Note: the PDK is modified. The flow below ran on IHP SG13G2 with a modified .lib file, in which the cells' delays, pin capacitances and power were randomly rescaled. The results are therefore not those of the original IHP SG13G2. The other PDK files (.lef, .gds, wire RC) are unchanged.

## src/rtl/arty_reset_sequencer.sv

```systemverilog
// Purpose: staged reset release for the Arty A7 core domain, gated on MMCM lock.
// Latency: channel k released P_SYNC_STAGES + P_HOLD_CYCLES + k*P_STAGGER_CYCLES edges after lock is first sampled high.
// Backpressure: none; free-running sequencer with no handshake.
//
// Ports:
//   i_clk_mhz      single clock, all logic on its rising edge
//   i_rstn_global  synchronous active-low reset, overrides everything
//   i_mmcm_locked  raw MMCM lock, asynchronous, synchronized internally
//   i_sw_rst       single-cycle software reset request
//   o_rst_mhz      per-channel active-high resets (registered)
//   o_rst_done     high once every channel is released (registered)
//
// Build option: define RESET_SEQ_LOCK_TRACK_EN to re-assert all channels
// whenever the synchronized lock drops after leaving the lock-wait state.
module arty_reset_sequencer #(
    parameter int P_CHANNELS       = 3,
    parameter int P_SYNC_STAGES    = 2,
    parameter int P_HOLD_CYCLES    = 14,
    parameter int P_STAGGER_CYCLES = 4
) (
    input  logic                  i_clk_mhz,
    input  logic                  i_rstn_global,
    input  logic                  i_mmcm_locked,
    input  logic                  i_sw_rst,
    output logic [P_CHANNELS-1:0] o_rst_mhz,
    output logic                  o_rst_done
);

    localparam int MAX_CNT = (P_HOLD_CYCLES > P_STAGGER_CYCLES) ? P_HOLD_CYCLES : P_STAGGER_CYCLES;
    localparam int CW      = $clog2(MAX_CNT + 1);
    localparam int IW      = $clog2(P_CHANNELS + 1);

    localparam logic [CW-1:0] HOLD_LAST = CW'(P_HOLD_CYCLES - 1);
    localparam logic [CW-1:0] STAG_LAST = CW'(P_STAGGER_CYCLES - 1);
    localparam logic [IW-1:0] IDX_LAST  = IW'(P_CHANNELS - 1);

    localparam logic [1:0] ST_WAIT_LOCK = 2'd0;
    localparam logic [1:0] ST_STRETCH   = 2'd1;
    localparam logic [1:0] ST_RELEASE   = 2'd2;
    localparam logic [1:0] ST_RUN       = 2'd3;

    logic [P_SYNC_STAGES-1:0] sync_q;
    logic                     s_locked;
    logic [1:0]               state;
    logic [CW-1:0]            cnt;
    logic [IW-1:0]            idx;
    logic [P_CHANNELS-1:0]    idx_mask;
    logic                     lock_lost;

    assign s_locked = sync_q[P_SYNC_STAGES-1];

    // One-hot select of the channel that the next stagger expiry releases.
    always_comb begin
        idx_mask = '0;
        for (int i = 0; i < P_CHANNELS; i++) begin
            idx_mask[i] = (idx == IW'(i));
        end
    end

`ifdef RESET_SEQ_LOCK_TRACK_EN
    // Any drop of the synchronized lock after lock-wait restarts the sequence.
    assign lock_lost = (state != ST_WAIT_LOCK) && !s_locked;
`else
    // Lock is only consulted while waiting for it.
    assign lock_lost = 1'b0;
`endif

    always_ff @(posedge i_clk_mhz) begin
        if (!i_rstn_global) begin
            state      <= ST_WAIT_LOCK;
            sync_q     <= '0;
            cnt        <= '0;
            idx        <= '0;
            o_rst_mhz  <= '1;
            o_rst_done <= 1'b0;
        end else begin
            sync_q <= {sync_q[P_SYNC_STAGES-2:0], i_mmcm_locked};

            // Lock loss takes priority over a coincident software request.
            if (lock_lost) begin
                state      <= ST_WAIT_LOCK;
                cnt        <= '0;
                idx        <= '0;
                o_rst_mhz  <= '1;
                o_rst_done <= 1'b0;
            end else if (i_sw_rst && (state != ST_WAIT_LOCK)) begin
                state      <= ST_STRETCH;
                cnt        <= '0;
                idx        <= '0;
                o_rst_mhz  <= '1;
                o_rst_done <= 1'b0;
            end else begin
                case (state)
                    ST_WAIT_LOCK: begin
                        o_rst_mhz  <= '1;
                        o_rst_done <= 1'b0;
                        if (s_locked) begin
                            state <= ST_STRETCH;
                            cnt   <= '0;
                        end
                    end
                    ST_STRETCH: begin
                        if (cnt == HOLD_LAST) begin
                            // Channel 0 is released on the same edge the hold expires.
                            o_rst_mhz[0] <= 1'b0;
                            cnt          <= '0;
                            idx          <= IW'(1);
                            if (P_CHANNELS == 1) begin
                                state      <= ST_RUN;
                                o_rst_done <= 1'b1;
                            end else begin
                                state <= ST_RELEASE;
                            end
                        end else begin
                            cnt <= cnt + 1'b1;
                        end
                    end
                    ST_RELEASE: begin
                        if (cnt == STAG_LAST) begin
                            o_rst_mhz <= o_rst_mhz & ~idx_mask;
                            cnt       <= '0;
                            idx       <= idx + 1'b1;
                            if (idx == IDX_LAST) begin
                                state      <= ST_RUN;
                                o_rst_done <= 1'b1;
                            end
                        end else begin
                            cnt <= cnt + 1'b1;
                        end
                    end
                    default: begin
                        o_rst_mhz  <= '0;
                        o_rst_done <= 1'b1;
                    end
                endcase
            end
        end
    end

endmodule

```

## config.mk

```make
export PLATFORM = ihp-sg13g2
export DESIGN_NAME = arty_reset_sequencer
export DESIGN_NICKNAME = d
export VERILOG_FILES = /design/src/rtl/arty_reset_sequencer.sv
export SDC_FILE = /design/constraint.sdc
export NUM_CORES = 1
export LEC_CHECK = 0
export ABC_CLOCK_PERIOD_IN_PS = 1000
export BUFFER_PORTS_ARGS = -buffer_cell sg13g2_buf_2
export CAP_MARGIN = 5
export CORE_AREA = 22 22 85 88
export CTS_CLUSTER_SIZE = 5
export DETAILED_ROUTE_END_ITERATION = 10
export DIE_AREA = 0 0 107 110
export LIB_FILES = /design/modified/sg13g2_stdcell_typ_1p20V_25C.lib
export SETUP_SLACK_MARGIN = 0.3
export SYNTH_ARGS = -nofsm -noshare
export SYNTH_HDL_FRONTEND = slang
export SYNTH_SLANG_ARGS = --single-unit
```

## constraint.sdc

```tcl
create_clock -name i_clk_mhz -period 1 [get_ports i_clk_mhz]
set_clock_uncertainty 0.1 [all_clocks]
set_input_delay 0.1 -clock i_clk_mhz [delete_from_list [all_inputs] [get_ports i_clk_mhz]]
set_output_delay 0.1 -clock i_clk_mhz [all_outputs]
set_load 0.05 [all_outputs]
```

## ihp-sg13g2_excerpts/config.mk

```make
# Excerpt of ihp-sg13g2/config.mk
# The design's config.mk overrides what is set with ?=.
export DONT_USE_CELLS += \
sg13g2_lgcp_1 \
sg13g2_sighold \
sg13g2_slgcp_1 \
sg13g2_dfrbp_2
export IO_PLACER_V ?= Metal2
export IO_PLACER_H ?= Metal3
export MIN_ROUTING_LAYER    ?= Metal2
export MAX_ROUTING_LAYER    ?= Metal5
```

## ihp-sg13g2_excerpts/tech.lef

```lef
# Excerpt of ihp-sg13g2/lef/sg13g2_tech.lef
LAYER Metal1
  TYPE ROUTING ;
  DIRECTION HORIZONTAL ;
  PITCH 0.42 ;
  WIDTH 0.16 ;
END Metal1
LAYER Metal2
  TYPE ROUTING ;
  DIRECTION VERTICAL ;
  PITCH 0.48 ;
  WIDTH 0.20 ;
END Metal2
LAYER Metal3
  TYPE ROUTING ;
  DIRECTION HORIZONTAL ;
  PITCH 0.42 ;
  WIDTH 0.20 ;
END Metal3
LAYER Metal4
  TYPE ROUTING ;
  DIRECTION VERTICAL ;
  PITCH 0.48 ;
  WIDTH 0.20 ;
END Metal4
LAYER Metal5
  TYPE ROUTING ;
  DIRECTION HORIZONTAL ;
  PITCH 0.42 ;
  WIDTH 0.20 ;
END Metal5
# Excerpt of ihp-sg13g2/lef/sg13g2_stdcell.lef
SITE CoreSite
  CLASS CORE ;
  SIZE 0.48 BY 3.78 ;
END CoreSite
```

## ihp-sg13g2_excerpts/setRC.tcl

```tcl
# Excerpt of ihp-sg13g2/setRC.tcl
# kohm/um and pF/um, for estimates until the routed wires are extracted.
set_layer_rc -layer Metal2 -resistance 2.53519E-03 -capacitance 1.69121E-04
set_layer_rc -layer Metal3 -resistance 1.54329E-03 -capacitance 1.82832E-04
set_layer_rc -layer Metal4 -resistance 6.31424E-04 -capacitance 1.66454E-04
set_layer_rc -layer Metal5 -resistance 6.84051E-04 -capacitance 8.57431E-05
set_wire_rc -signal -resistance 2.07259E-03 -capacitance 1.73072E-04
set_wire_rc -clock -resistance 2.48603E-03 -capacitance 1.44812E-04
```

## ihp-sg13g2_excerpts/modified/cells.lib

```liberty
/* modified .lib (not the original values) */
/* Excerpt of the modified library that the flow read. It holds, for a selection of cell families,
   the type with the most total area after synthesis. Some cells of the worst setup path after
   synthesis are included. Delay tables are given for some arcs of that path, cut to the rows and
   columns near its slews and loads. Further tables are examples, with their first few index points
   only. Everything else is left out. */
/* /design/modified/sg13g2_stdcell_typ_1p20V_25C.lib (modified) */
library (sg13g2_stdcell_typ_1p20V_25C) {
  delay_model : table_lookup;
  capacitive_load_unit (1,pf);
  leakage_power_unit : "1pW";
  time_unit : "1ns";
  voltage_unit : "1V";
  input_threshold_pct_fall : 50;
  input_threshold_pct_rise : 50;
  nom_voltage : 1.2;
  output_threshold_pct_fall : 50;
  output_threshold_pct_rise : 50;
  slew_lower_threshold_pct_fall : 20;
  slew_lower_threshold_pct_rise : 20;
  slew_upper_threshold_pct_fall : 80;
  slew_upper_threshold_pct_rise : 80;
  power_lut_template (POWER_7x7ds1) {
    variable_1 : input_transition_time;
    variable_2 : total_output_net_capacitance;
  }
  lu_table_template (TIMING_DELAY_7x7ds1) {
    variable_1 : input_net_transition;
    variable_2 : total_output_net_capacitance;
  }
  power_lut_template (passive_POWER_7x1ds1) {
    variable_1 : input_transition_time;
  }
  cell (sg13g2_a21oi_1) {
    area : 9.072;
    cell_leakage_power : 99.595;
    pin (Y) {
      direction : "output";
      function : "!((A1*A2)+B1)";
      max_capacitance : 0.3;
      timing () {
        related_pin : "A1";
        timing_sense : negative_unate;
        timing_type : combinational;
        cell_rise (TIMING_DELAY_7x7ds1) {
          index_1 ("0.0186, 0.0966");
          index_2 ("0.001, 0.0234, 0.039");
          values ( \
            "0.0333062, 0.126879, 0.190803", \
            "0.0515799, 0.149925, 0.214149" \
          );
        }
      }
      internal_power () {
        related_pin : "B1";
        rise_power (POWER_7x7ds1) {
          index_1 ("0.0186, 0.0966, 0.174");
          index_2 ("0.001, 0.0234");
          values ( \
            "0.00121263, 0.00145457", \
            "0.00118049, 0.00132001", \
            "0.00126376, 0.00127861" \
          );
        }
      }
    }
    pin (A1) {
      direction : "input";
      capacitance : 0.00250155;
      rise_capacitance : 0.00247831;
      fall_capacitance : 0.00252479;
    }
    pin (A2) {
      direction : "input";
      capacitance : 0.00253108;
      rise_capacitance : 0.00256953;
      fall_capacitance : 0.00249262;
    }
    pin (B1) {
      direction : "input";
      capacitance : 0.00238898;
      rise_capacitance : 0.0024475;
      fall_capacitance : 0.00233047;
    }
  }
  cell (sg13g2_and2_1) {
    area : 9.072;
    cell_leakage_power : 74.3094;
    pin (X) {
      direction : "output";
      function : "(A*B)";
      max_capacitance : 0.3;
    }
    pin (A) {
      direction : "input";
      capacitance : 0.00193235;
      rise_capacitance : 0.00193372;
      fall_capacitance : 0.00193096;
    }
    pin (B) {
      direction : "input";
      capacitance : 0.00192745;
      rise_capacitance : 0.00196802;
      fall_capacitance : 0.00188688;
    }
  }
  cell (sg13g2_and3_1) {
    area : 12.7008;
    pin (X) {
      direction : "output";
      function : "(A*B*C)";
      max_capacitance : 0.3;
      timing () {
        related_pin : "A";
        timing_sense : positive_unate;
        timing_type : combinational;
        cell_rise (TIMING_DELAY_7x7ds1) {
          index_1 ("0.0186, 0.0966");
          index_2 ("0.001, 0.0234");
          values ( \
            "0.0701223, 0.129096", \
            "0.094926, 0.154298" \
          );
        }
      }
    }
    pin (A) {
      direction : "input";
      capacitance : 0.00192715;
      rise_capacitance : 0.00192174;
      fall_capacitance : 0.00193255;
    }
    pin (B) {
      direction : "input";
      capacitance : 0.00191095;
      rise_capacitance : 0.00194296;
      fall_capacitance : 0.00187894;
    }
    pin (C) {
      direction : "input";
      capacitance : 0.00191708;
      rise_capacitance : 0.00195822;
      fall_capacitance : 0.00187595;
    }
  }
  cell (sg13g2_buf_8) {
    area : 23.5872;
    cell_leakage_power : 581.86;
    pin (X) {
      direction : "output";
      function : "A";
      max_capacitance : 2.4;
      timing () {
        related_pin : "A";
        timing_sense : positive_unate;
        timing_type : combinational;
        cell_rise (TIMING_DELAY_7x7ds1) {
          index_1 ("0.0186, 0.0966");
          index_2 ("0.001, 0.1872");
          values ( \
            "0.0497247, 0.114553", \
            "0.0833739, 0.149249" \
          );
        }
      }
    }
    pin (A) {
      direction : "input";
      capacitance : 0.00642433;
      rise_capacitance : 0.00653164;
      fall_capacitance : 0.00631704;
    }
  }
  cell (sg13g2_dfrbpq_1) {
    area : 48.9888;
    cell_leakage_power : 229.732;
    pin (Q) {
      direction : "output";
      function : "IQ";
      max_capacitance : 0.3;
      timing () {
        related_pin : "CLK";
        timing_sense : non_unate;
        timing_type : rising_edge;
        cell_rise (TIMING_DELAY_7x7ds1) {
          index_1 ("0.0186, 0.0966");
          index_2 ("0.001, 0.0234");
          values ( \
            "0.0937872, 0.132934", \
            "0.11633, 0.155821" \
          );
        }
      }
    }
    pin (CLK) {
      direction : "input";
      capacitance : 0.00227114;
      rise_capacitance : 0.00243487;
      fall_capacitance : 0.00208012;
      internal_power () {
        rise_power (passive_POWER_7x1ds1) {
          index_1 ("0.0186, 0.0966");
          values ( \
            "0.00839557, 0.00810198" \
          );
        }
      }
    }
    pin (D) {
      direction : "input";
      capacitance : 0.00116409;
      rise_capacitance : 0.00115581;
      fall_capacitance : 0.00117237;
    }
    pin (RESET_B) {
      direction : "input";
      capacitance : 0.00417106;
      rise_capacitance : 0.0041792;
      fall_capacitance : 0.00416427;
    }
    ff (IQ,IQN) {
      clear : "RESET_B'";
      clocked_on : "CLK";
      next_state : "D";
    }
  }
  cell (sg13g2_inv_1) {
    area : 5.4432;
    cell_leakage_power : 43.4722;
    pin (Y) {
      direction : "output";
      function : "!(A)";
      max_capacitance : 0.3;
      timing () {
        related_pin : "A";
        timing_sense : negative_unate;
        timing_type : combinational;
        cell_rise (TIMING_DELAY_7x7ds1) {
          index_1 ("0.0186, 0.0966");
          index_2 ("0.001, 0.0234");
          values ( \
            "0.0158348, 0.0653706", \
            "0.0306717, 0.0980818" \
          );
        }
      }
    }
    pin (A) {
      direction : "input";
      capacitance : 0.00255203;
      rise_capacitance : 0.00259809;
      fall_capacitance : 0.00250598;
    }
  }
  cell (sg13g2_nand2_1) {
    area : 7.2576;
    cell_leakage_power : 51.9972;
    pin (Y) {
      direction : "output";
      function : "!(A*B)";
      max_capacitance : 0.3;
    }
    pin (A) {
      direction : "input";
      capacitance : 0.00256848;
      rise_capacitance : 0.0026056;
      fall_capacitance : 0.00253136;
    }
    pin (B) {
      direction : "input";
      capacitance : 0.00265053;
      rise_capacitance : 0.00275547;
      fall_capacitance : 0.00254558;
    }
  }
  cell (sg13g2_nand3b_1) {
    area : 12.7008;
    pin (Y) {
      direction : "output";
      function : "!(!A_N*B*C)";
      max_capacitance : 0.3;
      timing () {
        related_pin : "C";
        timing_sense : negative_unate;
        timing_type : combinational;
        cell_fall (TIMING_DELAY_7x7ds1) {
          index_1 ("0.0186, 0.0966");
          index_2 ("0.001, 0.0234, 0.039");
          values ( \
            "0.0289127, 0.0942293, 0.138972", \
            "0.0409064, 0.108936, 0.15392" \
          );
        }
      }
    }
    pin (A_N) {
      direction : "input";
      capacitance : 0.00197808;
      rise_capacitance : 0.00200474;
      fall_capacitance : 0.00195141;
    }
    pin (B) {
      direction : "input";
      capacitance : 0.00264605;
      rise_capacitance : 0.00274012;
      fall_capacitance : 0.00255197;
    }
    pin (C) {
      direction : "input";
      capacitance : 0.00266096;
      rise_capacitance : 0.00276892;
      fall_capacitance : 0.00255299;
    }
  }
  cell (sg13g2_nor3_1) {
    area : 9.072;
    cell_leakage_power : 58.9521;
    pin (Y) {
      direction : "output";
      function : "!(A+B+C)";
      max_capacitance : 0.3;
      timing () {
        related_pin : "A";
        timing_sense : negative_unate;
        timing_type : combinational;
        cell_rise (TIMING_DELAY_7x7ds1) {
          index_1 ("0.0186, 0.0966, 0.174");
          index_2 ("0.001, 0.0234");
          values ( \
            "0.0568073, 0.203945", \
            "0.0757316, 0.224208", \
            "0.0872245, 0.240265" \
          );
        }
      }
    }
    pin (A) {
      direction : "input";
      capacitance : 0.00289054;
      rise_capacitance : 0.00285132;
      fall_capacitance : 0.00292975;
    }
    pin (B) {
      direction : "input";
      capacitance : 0.00290137;
      rise_capacitance : 0.00289214;
      fall_capacitance : 0.0029106;
    }
    pin (C) {
      direction : "input";
      capacitance : 0.00278281;
      rise_capacitance : 0.00285713;
      fall_capacitance : 0.00270849;
    }
  }
  cell (sg13g2_o21ai_1) {
    area : 9.072;
    cell_leakage_power : 105.111;
    pin (Y) {
      direction : "output";
      function : "!((A1+A2)*B1)";
      max_capacitance : 0.3;
      timing () {
        related_pin : "A1";
        timing_sense : negative_unate;
        timing_type : combinational;
        cell_rise (TIMING_DELAY_7x7ds1) {
          index_1 ("0.0186, 0.0966");
          index_2 ("0.001, 0.0234");
          values ( \
            "0.0401049, 0.134176", \
            "0.057209, 0.153619" \
          );
        }
      }
      internal_power () {
        related_pin : "B1";
        rise_power (POWER_7x7ds1) {
          index_1 ("0.0186, 0.0966, 0.174");
          index_2 ("0.001, 0.0234, 0.039");
          values ( \
            "0.00119104, 0.00155222, 0.00154686", \
            "0.00108318, 0.00138622, 0.00141363", \
            "0.00118746, 0.00128449, 0.00138039" \
          );
        }
      }
    }
    pin (A1) {
      direction : "input";
      capacitance : 0.00343898;
      rise_capacitance : 0.00353346;
      fall_capacitance : 0.0033445;
    }
    pin (A2) {
      direction : "input";
      capacitance : 0.00340741;
      rise_capacitance : 0.00359809;
      fall_capacitance : 0.00321673;
    }
    pin (B1) {
      direction : "input";
      capacitance : 0.00327382;
      rise_capacitance : 0.00336561;
      fall_capacitance : 0.00318203;
    }
  }
  cell (sg13g2_or3_1) {
    area : 12.7008;
    cell_leakage_power : 89.0038;
    pin (X) {
      direction : "output";
      function : "(A+B+C)";
      max_capacitance : 0.3;
      timing () {
        related_pin : "A";
        timing_sense : positive_unate;
        timing_type : combinational;
        cell_rise (TIMING_DELAY_7x7ds1) {
          index_1 ("0.0186, 0.0966, 0.174");
          index_2 ("0.001, 0.0234, 0.039");
          values ( \
            "0.0393794, 0.0806402, 0.107303", \
            "0.0643196, 0.105821, 0.13246", \
            "0.0812758, 0.123443, 0.150059" \
          );
        }
      }
    }
    pin (A) {
      direction : "input";
      capacitance : 0.00215321;
      rise_capacitance : 0.00216199;
      fall_capacitance : 0.00214444;
    }
    pin (B) {
      direction : "input";
      capacitance : 0.00209793;
      rise_capacitance : 0.00212844;
      fall_capacitance : 0.00206743;
    }
    pin (C) {
      direction : "input";
      capacitance : 0.00199456;
      rise_capacitance : 0.00207449;
      fall_capacitance : 0.00191463;
    }
  }
  cell (sg13g2_tiehi) {
    area : 7.2576;
    cell_leakage_power : 46.4529;
    pin (L_HI) {
      direction : "output";
      function : "1";
    }
  }
  cell (sg13g2_xnor2_1) {
    area : 14.5152;
    cell_leakage_power : 87.6452;
    pin (Y) {
      direction : "output";
      function : "!(A^B)";
      max_capacitance : 0.3;
      timing () {
        related_pin : "A";
        timing_sense : non_unate;
        timing_type : combinational;
        cell_rise (TIMING_DELAY_7x7ds1) {
          index_1 ("0.0186, 0.0966");
          index_2 ("0.001, 0.0234");
          values ( \
            "0.0288299, 0.0987999", \
            "0.043427, 0.115849" \
          );
        }
      }
    }
    pin (A) {
      direction : "input";
      capacitance : 0.00573423;
      rise_capacitance : 0.00576808;
      fall_capacitance : 0.00570037;
    }
    pin (B) {
      direction : "input";
      capacitance : 0.00519008;
      rise_capacitance : 0.0052118;
      fall_capacitance : 0.00516835;
    }
  }
}
```

# results with the modified .lib
# The excerpt's cells in the synthesized netlist
# synth_cell_usage
cell_type,n,area_um2
dfrbpq_1,14,685.8
o21ai_1,11,99.8
a21oi_1,10,90.7
and2_1,6,54.4
nand2_1,7,50.8
buf_8,2,47.2
nor3_1,5,45.4
xnor2_1,3,43.5
inv_1,7,38.1
or3_1,2,25.4
and3_1,1,12.7
nand3b_1,1,12.7
tiehi,1,7.3
other types (11),18,186.9
all cells,88,1400.7

# Worst setup path after synthesis, arc by arc
# Ideal clock, no wire load.
# synth_launch
path_type,register to register
launch_clock_arrival_ns,0.0000
# synth_arcs
cell_type,pins,edge_in_out,input_transition_ns,fanout,load_cap_pF,arc_delay_ns
dfrbpq_1,CLK->Q,rise->rise,0.0000,5,0.0159,0.1144
nand3b_1,C->Y,rise->fall,0.0447,5,0.0161,0.0776
o21ai_1,A2->Y,fall->rise,0.0758,1,0.0036,0.0593
o21ai_1,A2->Y,rise->fall,0.0480,4,0.0118,0.0575
o21ai_1,A1->Y,fall->rise,0.0541,1,0.0019,0.0518
and3_1,A->X,rise->rise,0.0354,1,0.0012,0.0759
# synth_path_end
t_arrival_ns,0.4366
t_required_ns,0.8306
slack_ns,0.3940

# results with the modified .lib
==> impl_metrics.tcl <==
set metrics [dict create \
    antenna_found_initial 0 \
    max_stage_delay_ns 0.14 \
    grt_pass1_vias 652 \
    tightestPinTransition_ns 0.130 \
    synth_largest_area_cell "dfrbpq_1" \
    metal3_wirelength_mm 1.03 \
    p_per_area_nw_per_um2 430 \
    max-vdd-ir-drop_mv 3.10 \
    grt_max_degree 9 \
    ys_seq_area_share_pct 49.0 \
    synth.avg_cell_area_sq_um 15.9 \
    hold_class "in2reg" \
    crit_required_ns 0.97 \
    leakage_uw 0.113 \
    clock_latency_ns 0.14 \
    cts.htree.levels 1 \
    num_rows 17 \
    critPathCaptureType "flip-flop" \
    die_x_um 107 \
    drtIter0Drc 54 \
    ant_nets 0 \
    fp.dieH_um 110 \
    vias 692 \
    wl_per_cell_um 19.2 \
    ios 8 \
    violations "hold timing" \
    final_cell_mix "14 x tiehi, 12 x buf_2, 12 x buf_1" \
    critPathBufInv 2 \
    slowest_stage "nor4_2" \
    whs_ns -0.00987 \
    finalCritPeriodShare_pct 72.6 \
    cap_violations 0 \
    cp.arrival_ns 0.70 \
    synth_top_area_share_pct 49.0 \
    setup_violations 0 \
    use_metal4_pct 0 \
    taps 0 \
    cts_made_buffers 3 \
    synth_seq_cells 14 \
    criticalPathCategory "reg2reg" \
    fanout_violations 0 \
    diodes 0 \
    grt_first_pass_wirelength_mm 3.76 \
    gp_congestion 0.472 \
    fin_util_pct 43.6 \
    min_period_ns 0.726 \
    grt.total_usage_pct 2.89 \
    timing.max_slew.rel_slack_pct 94.8 \
    wl_metal4_um 127 \
    synthesis.instances 88 \
    cts_tree "built" \
    root_buffer "buf_2" \
    drt-metal2-wl_mm 1.26 \
    setup.worst_path.start_class "flip-flop" \
    finalWirelength_mm 2.42 \
    worstPathCellList "nand3b_1, buf_8, nor4_2, buf_1, a221oi_1" \
    hold_buffers 2 \
    final_nets 132 \
    final_cells 126 \
    clockBufferDepth 2 \
    grt.overflow.total 0 \
    mostFrequentLayoutCell "tiehi" \
    crit_path_max_fanout 4 \
    via_per_inst 5.49 \
    drc 0 \
    area_growth_pct 25.8 \
    cts_sinks 14 \
    die_area_sq_um 11800 \
    first_pass_iters 4 \
    initial_core_util_pct 34.7 \
    globalRoutemetal2Util_pct 7.23 \
    finalHoldViolCount 4 \
    clkTransAtPathRegs_ns 0.06 \
    io_buffer_count 7 \
    power_uw 757 \
    post-dp-hpwl_mm 1.67 \
    top_usage_layer "Metal2" \
    placed_cells 107 \
    synth_cell_type_count 24 \
    rsz0062_at_grt "yes" \
    coreArea_sq_um 4040 \
    grt.metal3_usage_pct 4.62 \
    synth_area_leaders "dfrbpq_1 49%, o21ai_1 7.1%, a21oi_1 6.5%, and2_1 3.9%, nand2_1 3.6%" \
    max_freq_mhz 1380 \
    tns_ns 0 \
    status "finished with violations" \
    yosys_warnings 1 \
    crit_family "simple AND/OR/NAND/NOR gates" \
    synth_area_sq_um 1400 \
    drive_gt1_share_pct 20.6 \
    drv_slew 0 \
]
[cells in the mapped netlist]
cell / instances
and3_1: 1
nand2b_1: 3
nand2_2: 1
nor3_1: 5
nand3_1: 3
dfrbpq_1: 14
nand4_1: 1
or2_1: 1
o21ai_1: 11
xnor2_1: 3
or3_1: 2
buf_8: 2
buf_2: 1
nor4_1: 2
nand3b_1: 1
nor2b_1: 3
nor2_1: 1
a221oi_1: 1
inv_1: 7
nand2_1: 7
tiehi: 1
a21oi_1: 10
and2_1: 6
nor4_2: 1
[layer usage]
| metal | vias to the layer above | share of wire (%) |
|---|---|---|
| Metal3 | 28 | 43 |
| Metal2 | 290 | 52 |
| Metal1 | 374 | - |
| Metal5 | - | 0 |
| Metal4 | 0 | 5.3 |
[kinds of logic after synthesis]
group | count (synthesis) | synth area share (%)
buf+inv | 10 | 6.74
compound gates | 22 | 14.6
simple gates | 38 | 26.0
xor+xnor | 3 | 3.11
flops | 14 | 49.0
other cells | 1 | 0.518
[registers in the layout (all words and copies together) (netlist names)]
register and flops:
o_rst_done 1, o_rst_mhz 3, sync_q 2, idx 2, state 2, cnt 4
[power breakdown]
part / internal [uW] / switching (uW)
combinational: 19.5 / 28.1
sequential: 568 / 3.71
clock: 49.2 / 88.9
[timing repair]
item                                    4_1_cts  5_1_grt
gates resized for setup                       3       11
setup buffers                                 6        8
pin swaps                                     2        4
endpoints found under the hold margin         6        2
endpoints found under the setup margin        6       10
[per-stage QoR]
stage	instance area, sq um	setup slack [ns]
after global placement	1520	0.289
after global routing	1760	0.250
final	1760	0.274
after floorplan	1500	0.394
after CTS	1640	0.294
after detailed placement	1520	0.282
[final timing paths]
path / slack (ns) / start / cells past startpoint / end
max: 0.27 / cnt[2] / 5 / idx[0]
min: -0.01 / i_rstn_global / 2 / sync_q[0]
max reg2reg: 0.27 / cnt[2] / 5 / idx[0]
min reg2reg: 0.07 / o_rst_mhz[1] / 2 / o_rst_mhz[1]
[final cells by class]
type	instances	area [sq um]
multi-input combinational	63	651
inverter	7	39.9
timing repair buffer	25	249
sequential	14	693
fill	268	2280
clock buffer	3	27.2
tie	14	102
Power figures use the tool's default switching activity.
